--- src/rtl/cluster_rate_monitor.sv ---
// Per-BX cluster-count monitor: flags over-threshold BXs and accumulates
// windowed sum / peak / overflow statistics into a valid/ready result slot.
module cluster_rate_monitor #(
    parameter int unsigned CNT_W = 11,
    parameter int unsigned WIN_W = 16,
    parameter int unsigned SUM_W = 27
) (
    input  logic             clock4x,
    input  logic             reset_n,
    input  logic             enable_i,
    input  logic [CNT_W-1:0] cnt_i,
    input  logic             cnt_valid_i,
    input  logic [CNT_W-1:0] threshold_i,
    input  logic [WIN_W-1:0] window_bx_i,
    output logic             ovf_o,
    output logic             result_valid_o,
    input  logic             result_ready_i,
    output logic [SUM_W-1:0] sum_o,
    output logic [CNT_W-1:0] peak_o,
    output logic [WIN_W-1:0] ovf_bx_o,
    output logic [WIN_W-1:0] nbx_o,
    output logic             lost_o
);

    localparam int unsigned BXE_W = WIN_W + 1;
    localparam int unsigned SXE_W = SUM_W + 1;

    typedef enum logic [1:0] {
        ST_IDLE  = 2'd0,
        ST_ARM   = 2'd1,
        ST_ACCUM = 2'd2
    } state_t;

    state_t state;
    state_t state_nxt;

    logic idle_c;
    logic arm_c;
    logic beat_c;

    logic [SUM_W-1:0] sum_acc;
    logic [CNT_W-1:0] peak_acc;
    logic [WIN_W-1:0] ovf_acc;
    logic [WIN_W-1:0] bx_cnt;
    logic [WIN_W-1:0] win_len;

    logic [WIN_W-1:0] win_eff_c;
    logic [SXE_W-1:0] sum_ext_c;
    logic [SUM_W-1:0] sum_nxt_c;
    logic [CNT_W-1:0] peak_nxt_c;
    logic [WIN_W-1:0] ovf_nxt_c;
    logic [BXE_W-1:0] bx_nxt_c;
    logic             hit_c;
    logic             last_c;
    logic             slot_free_c;

    // State register
    always_ff @(posedge clock4x or negedge reset_n) begin
        if (!reset_n) begin
            state <= ST_IDLE;
        end else begin
            state <= state_nxt;
        end
    end

    // Next-state logic; dropping enable aborts from any state
    always_comb begin
        state_nxt = state;
        case (state)
            ST_IDLE:  if (enable_i) state_nxt = ST_ARM;
            ST_ARM:   state_nxt = ST_ACCUM;
            ST_ACCUM: state_nxt = ST_ACCUM;
            default:  state_nxt = ST_IDLE;
        endcase
        if (!enable_i) begin
            state_nxt = ST_IDLE;
        end
    end

    // State decode into datapath controls
    always_comb begin
        idle_c = 1'b0;
        arm_c  = 1'b0;
        beat_c = 1'b0;
        case (state)
            ST_IDLE:  idle_c = 1'b1;
            ST_ARM:   arm_c  = 1'b1;
            ST_ACCUM: beat_c = enable_i & cnt_valid_i;
            default:  idle_c = 1'b1;
        endcase
    end

    // Per-beat accumulator update candidates, all saturating
    always_comb begin
        win_eff_c   = (window_bx_i == '0) ? WIN_W'(1) : window_bx_i;
        hit_c       = (cnt_i > threshold_i);
        sum_ext_c   = SXE_W'(sum_acc) + SXE_W'(cnt_i);
        sum_nxt_c   = sum_ext_c[SUM_W] ? '1 : sum_ext_c[SUM_W-1:0];
        peak_nxt_c  = (cnt_i > peak_acc) ? cnt_i : peak_acc;
        ovf_nxt_c   = (hit_c && (ovf_acc != '1)) ? ovf_acc + WIN_W'(1) : ovf_acc;
        bx_nxt_c    = BXE_W'(bx_cnt) + BXE_W'(1);
        last_c      = beat_c && (bx_nxt_c == BXE_W'(win_len));
        slot_free_c = !result_valid_o || result_ready_i;
    end

    // Window accumulators; a completing beat restarts the window with no gap
    always_ff @(posedge clock4x or negedge reset_n) begin
        if (!reset_n) begin
            sum_acc  <= '0;
            peak_acc <= '0;
            ovf_acc  <= '0;
            bx_cnt   <= '0;
            win_len  <= '0;
        end else if (idle_c) begin
            sum_acc  <= '0;
            peak_acc <= '0;
            ovf_acc  <= '0;
            bx_cnt   <= '0;
        end else if (arm_c || last_c) begin
            sum_acc  <= '0;
            peak_acc <= '0;
            ovf_acc  <= '0;
            bx_cnt   <= '0;
            win_len  <= win_eff_c;
        end else if (beat_c) begin
            sum_acc  <= sum_nxt_c;
            peak_acc <= peak_nxt_c;
            ovf_acc  <= ovf_nxt_c;
            bx_cnt   <= bx_nxt_c[WIN_W-1:0];
        end
    end

    // Output slot: load wins over accept; data held after accept
    always_ff @(posedge clock4x or negedge reset_n) begin
        if (!reset_n) begin
            result_valid_o <= 1'b0;
            sum_o          <= '0;
            peak_o         <= '0;
            ovf_bx_o       <= '0;
            nbx_o          <= '0;
        end else if (last_c && slot_free_c) begin
            result_valid_o <= 1'b1;
            sum_o          <= sum_nxt_c;
            peak_o         <= peak_nxt_c;
            ovf_bx_o       <= ovf_nxt_c;
            nbx_o          <= win_len;
        end else if (result_valid_o && result_ready_i) begin
            result_valid_o <= 1'b0;
        end
    end

    // Sticky drop flag, cleared when a fresh run arms
    always_ff @(posedge clock4x or negedge reset_n) begin
        if (!reset_n) begin
            lost_o <= 1'b0;
        end else if (arm_c) begin
            lost_o <= 1'b0;
        end else if (last_c && !slot_free_c) begin
            lost_o <= 1'b1;
        end
    end

    // Per-BX overflow flag, independent of the window FSM
    always_ff @(posedge clock4x or negedge reset_n) begin
        if (!reset_n) begin
            ovf_o <= 1'b0;
        end else begin
            ovf_o <= cnt_valid_i & hit_c;
        end
    end

endmodule

--- config.mk ---
export PLATFORM = ihp-sg13g2
export DESIGN_NAME = cluster_rate_monitor
export DESIGN_NICKNAME = d
export VERILOG_FILES = /design/src/rtl/cluster_rate_monitor.sv
export SDC_FILE = /design/constraint.sdc
export NUM_CORES = 1
export LEC_CHECK = 0
export ABC_AREA = 1
export BUFFER_PORTS_ARGS = -buffer_cell sg13g2_buf_1
export CAP_MARGIN = 20
export CORE_ASPECT_RATIO = 2
export CORE_MARGIN = 20
export CORE_UTILIZATION = 50
export CTS_CLUSTER_SIZE = 7
export DETAILED_ROUTE_END_ITERATION = 7
export HOLD_SLACK_MARGIN = 0.08
export PLACE_DENSITY = 0.72
export SYNTH_ARGS = -nofsm -noshare
export SYNTH_HDL_FRONTEND = slang
export SYNTH_SLANG_ARGS = --single-unit
--- constraint.sdc ---
create_clock -name clock4x -period 2.4 [get_ports clock4x]
set_input_delay 0.48 -clock clock4x [delete_from_list [all_inputs] [get_ports clock4x]]
set_output_delay 0.48 -clock clock4x [all_outputs]
set_load 0.01 [all_outputs]
==> out/qor.txt <==
status - finished, violations left
failing checks - fanout limit
YS warnings - 1
drt pass-1 iters - 5
Worst Tran Pin Value - 0.361 ns
vias in the first global route - 6895
CTS tree - done
CTS Buf Count - 49
total die area - 0.0469 sq mm
total power - 7.07 mW
Synth area leaders - dfrbpq_1, nand2_1, o21ai_1
Layout Utilization - 63.5%
first-pass GRT wire length - 47700 um
vias post-DR - 7302
max-fanout violation count - 1
routed len/inst - 26.0 um
via-per-instance ratio - 5.97
io pins - 116
Power Density - 375 mW/mm^2
IO buf count - 115
Clk Latency, worst-skew pair - 0.37 ns
Max clock buf depth - 3
Starting Density - 51.3%
Final Skew - 0.00562 ns
max_cap viols - 0
most frequent cells in the layout - nand2_1, buf_1, dfrbpq_1
crit path kind - flop to flop
CP required - 2.63 ns
largest net degree at the start of global routing - 17
Yosys top cell by area - dfrbpq_1
Slew Viols, Final - 0
initial antenna violation count - 0
FF+latch count, synth - 161
min-delay worst type - flop to flop
VDD IR max - 0.00570 V
slew margin rel. - 85.6%
Syn Nets - 998
GRT overflow - 0
root buffer cell - buf_8
# clock sinks - 161
Remaining DRCs - 0
Worst setup SP type - flop
fraction of layout cells with a size suffix above 1 - 11.7%
fmax - 423 MHz
Primary FF master, synth - dfrbpq_1
Leak - 804 nW
register area share after synthesis - 51.7%
Finished Layout Cells - 1223
die height - 287 um
post-synth top area share - 51.7%
Final HPWL DP - 24900 um
Distinct cells, synth - 32
P&R area growth vs syn - 23.7%
Arrival @ worst endpoint - 2.59 ns
crit share post-route - 98.6%
Synth Cell Area - 0.0152 sq mm
critical path's largest stage delay - 0.19 ns
clk slew on worst S/H paths - 0.03 ns
wire length on Metal2 - 17900 um
Syn Area/Cell - 16.0 sq um
Tot GR Track Use - 9.11%
slowest cell on the critical path - dfrbpq_2
core area - 0.0297 sq mm
Max Used Layer - Metal4
H-tree depth - 5
routability cong. - 0.530
Worst setup EP type - flop
crit-path max FO - 8
drt initial violations - 459
Final Hold Viols - 0
RSZ-0062 raised after global routing - yes
Routed Antenna Nets - 0
Metal4 routed WL - 2220 um
critical path's most frequent cell - nand3_1
commonest non-fill, non-tap cell in the layout - nand2_1
hold slack - 0.258 ns
R2R setup slack - 0.03 ns
Diodes inserted - 0
Final #Nets - 1267
# rows - 64
critical-path cell list - nand3_1, nor2_2, nand3_1, nand3b_1, nor2_2, nand3_1, buf_1, xnor2_1, xnor2_1, nand4_1, nor2b_1, nand3_1, nor3_2, buf_8, inv_16, buf_16, buf_16, o21ai_1
Die Wd - 163 um
Inst Count DP - 1151
Metal3 WL - 11800 um
crit path time final - 2.37 ns
tap cells - 0
Gate Count Post-Synth - 955
Final Setup Violations - 0
total wire length - 31800 um
## kinds of logic (layout without fill, tap and decap cells)
family / count (synthesis) / count (layout) / synth area share [%]
AO/OA/AOI/OAI: 180 / 180 / 10.9
buffers and inverters: 160 / 428 / 9.45
XOR/XNOR: 57 / 57 / 5.43
multiplexers: 25 / 25 / 2.98
flip-flops: 161 / 161 / 51.7
AND/OR/NAND/NOR: 372 / 372 / 19.5
## cell type report
| class | count | area, sq um |
|---|---|---|
| Sequential cell | 161 | 7890 |
| Timing Repair Buffer | 260 | 2730 |
| Multi-Input combinational cell | 634 | 6030 |
| Clock inverter | 1 | 5.44 |
| Clock buffer | 49 | 1500 |
| Fill cell | 1529 | 10900 |
| Inverter | 118 | 706 |
## sequential cells by signal, indices dropped and copies added, names as in the netlist, 16 cells and up
register  flops
sum_acc      27
sum_o        27
bx_cnt       16
nbx_o        16
ovf_acc      16
ovf_bx_o     16
win_len      16
## metrics by stage
| step | setup TNS, ns | area, sq um | setup slack [ns] |
|---|---|---|---|
| global route | -16.56 | 18900 | -0.167 |
| floorplan | 0 | 15200 | 0.199 |
| finish | 0 | 18900 | 0.0346 |
| global placement | -14.70 | 16600 | -0.181 |
| CTS | 0 | 18100 | 0.000741 |
| detailed placement | -19.75 | 16600 | -0.226 |
## path summary, 6_finish.rpt
kind,from,cells after the start,endpoint
max,bx_cnt[2]$_DFFE_PN0P_,18,sum_o[5]$_DFFE_PN0P_
min,state[1]$_DFF_PN0_,1,state[0]$_DFF_PN0_
max reg2reg,bx_cnt[2]$_DFFE_PN0P_,18,sum_o[5]$_DFFE_PN0P_
min reg2reg,state[1]$_DFF_PN0_,1,state[0]$_DFF_PN0_
max in group asynchronous,reset_n,4,sum_o[24]$_DFFE_PN0P_
min in group asynchronous,reset_n,2,ovf_bx_o[8]$_DFFE_PN0P_
## Yosys cell counts, types with 10 or more instances
master,count
nand2_1,252
inv_1,114
nor2_1,26
o21ai_1,143
a22oi_1,12
buf_1,14
xnor2_1,49
nand3_1,24
nand2b_1,11
mux2_1,25
nor3_1,10
a21oi_1,22
dfrbpq_1,161
buf_8,21
## report_power, final
| part | switching (mW) | internal (mW) | total (mW) |
|---|---|---|---|
| sequential | 0.0311 | 3.75 | 3.79 |
| clock | 0.873 | 1.98 | 2.85 |
| combinational | 0.272 | 0.161 | 0.434 |
| total | 1.18 | 5.89 | 7.07 |
## metal layers
layer | GRT usage [%] | vias to the layer above
Metal1 | - | 3759
Metal4 | 0.386 | 0
Metal5 | 0 | -
Metal2 | 26.0 | 3264
Metal3 | 11.7 | 279
## critical path, delay by kind of cell (launching register included)
family                    cells  cell delay (ns)
AOI/OAI and AO/OA             1             0.11
xor gates and xnor gates      2             0.25
buffers and inverters         5             0.44
and+or+nand+nor              10             1.23
DFF                           1             0.19
## repair_timing
action	in CTS	in global routing
gates resized for setup	2	74
pin swaps	2	30
setup buffers	0	27
hold buffers	0	0
endpoints found under the setup margin	44	155
(Power assumes the default switching activity.)
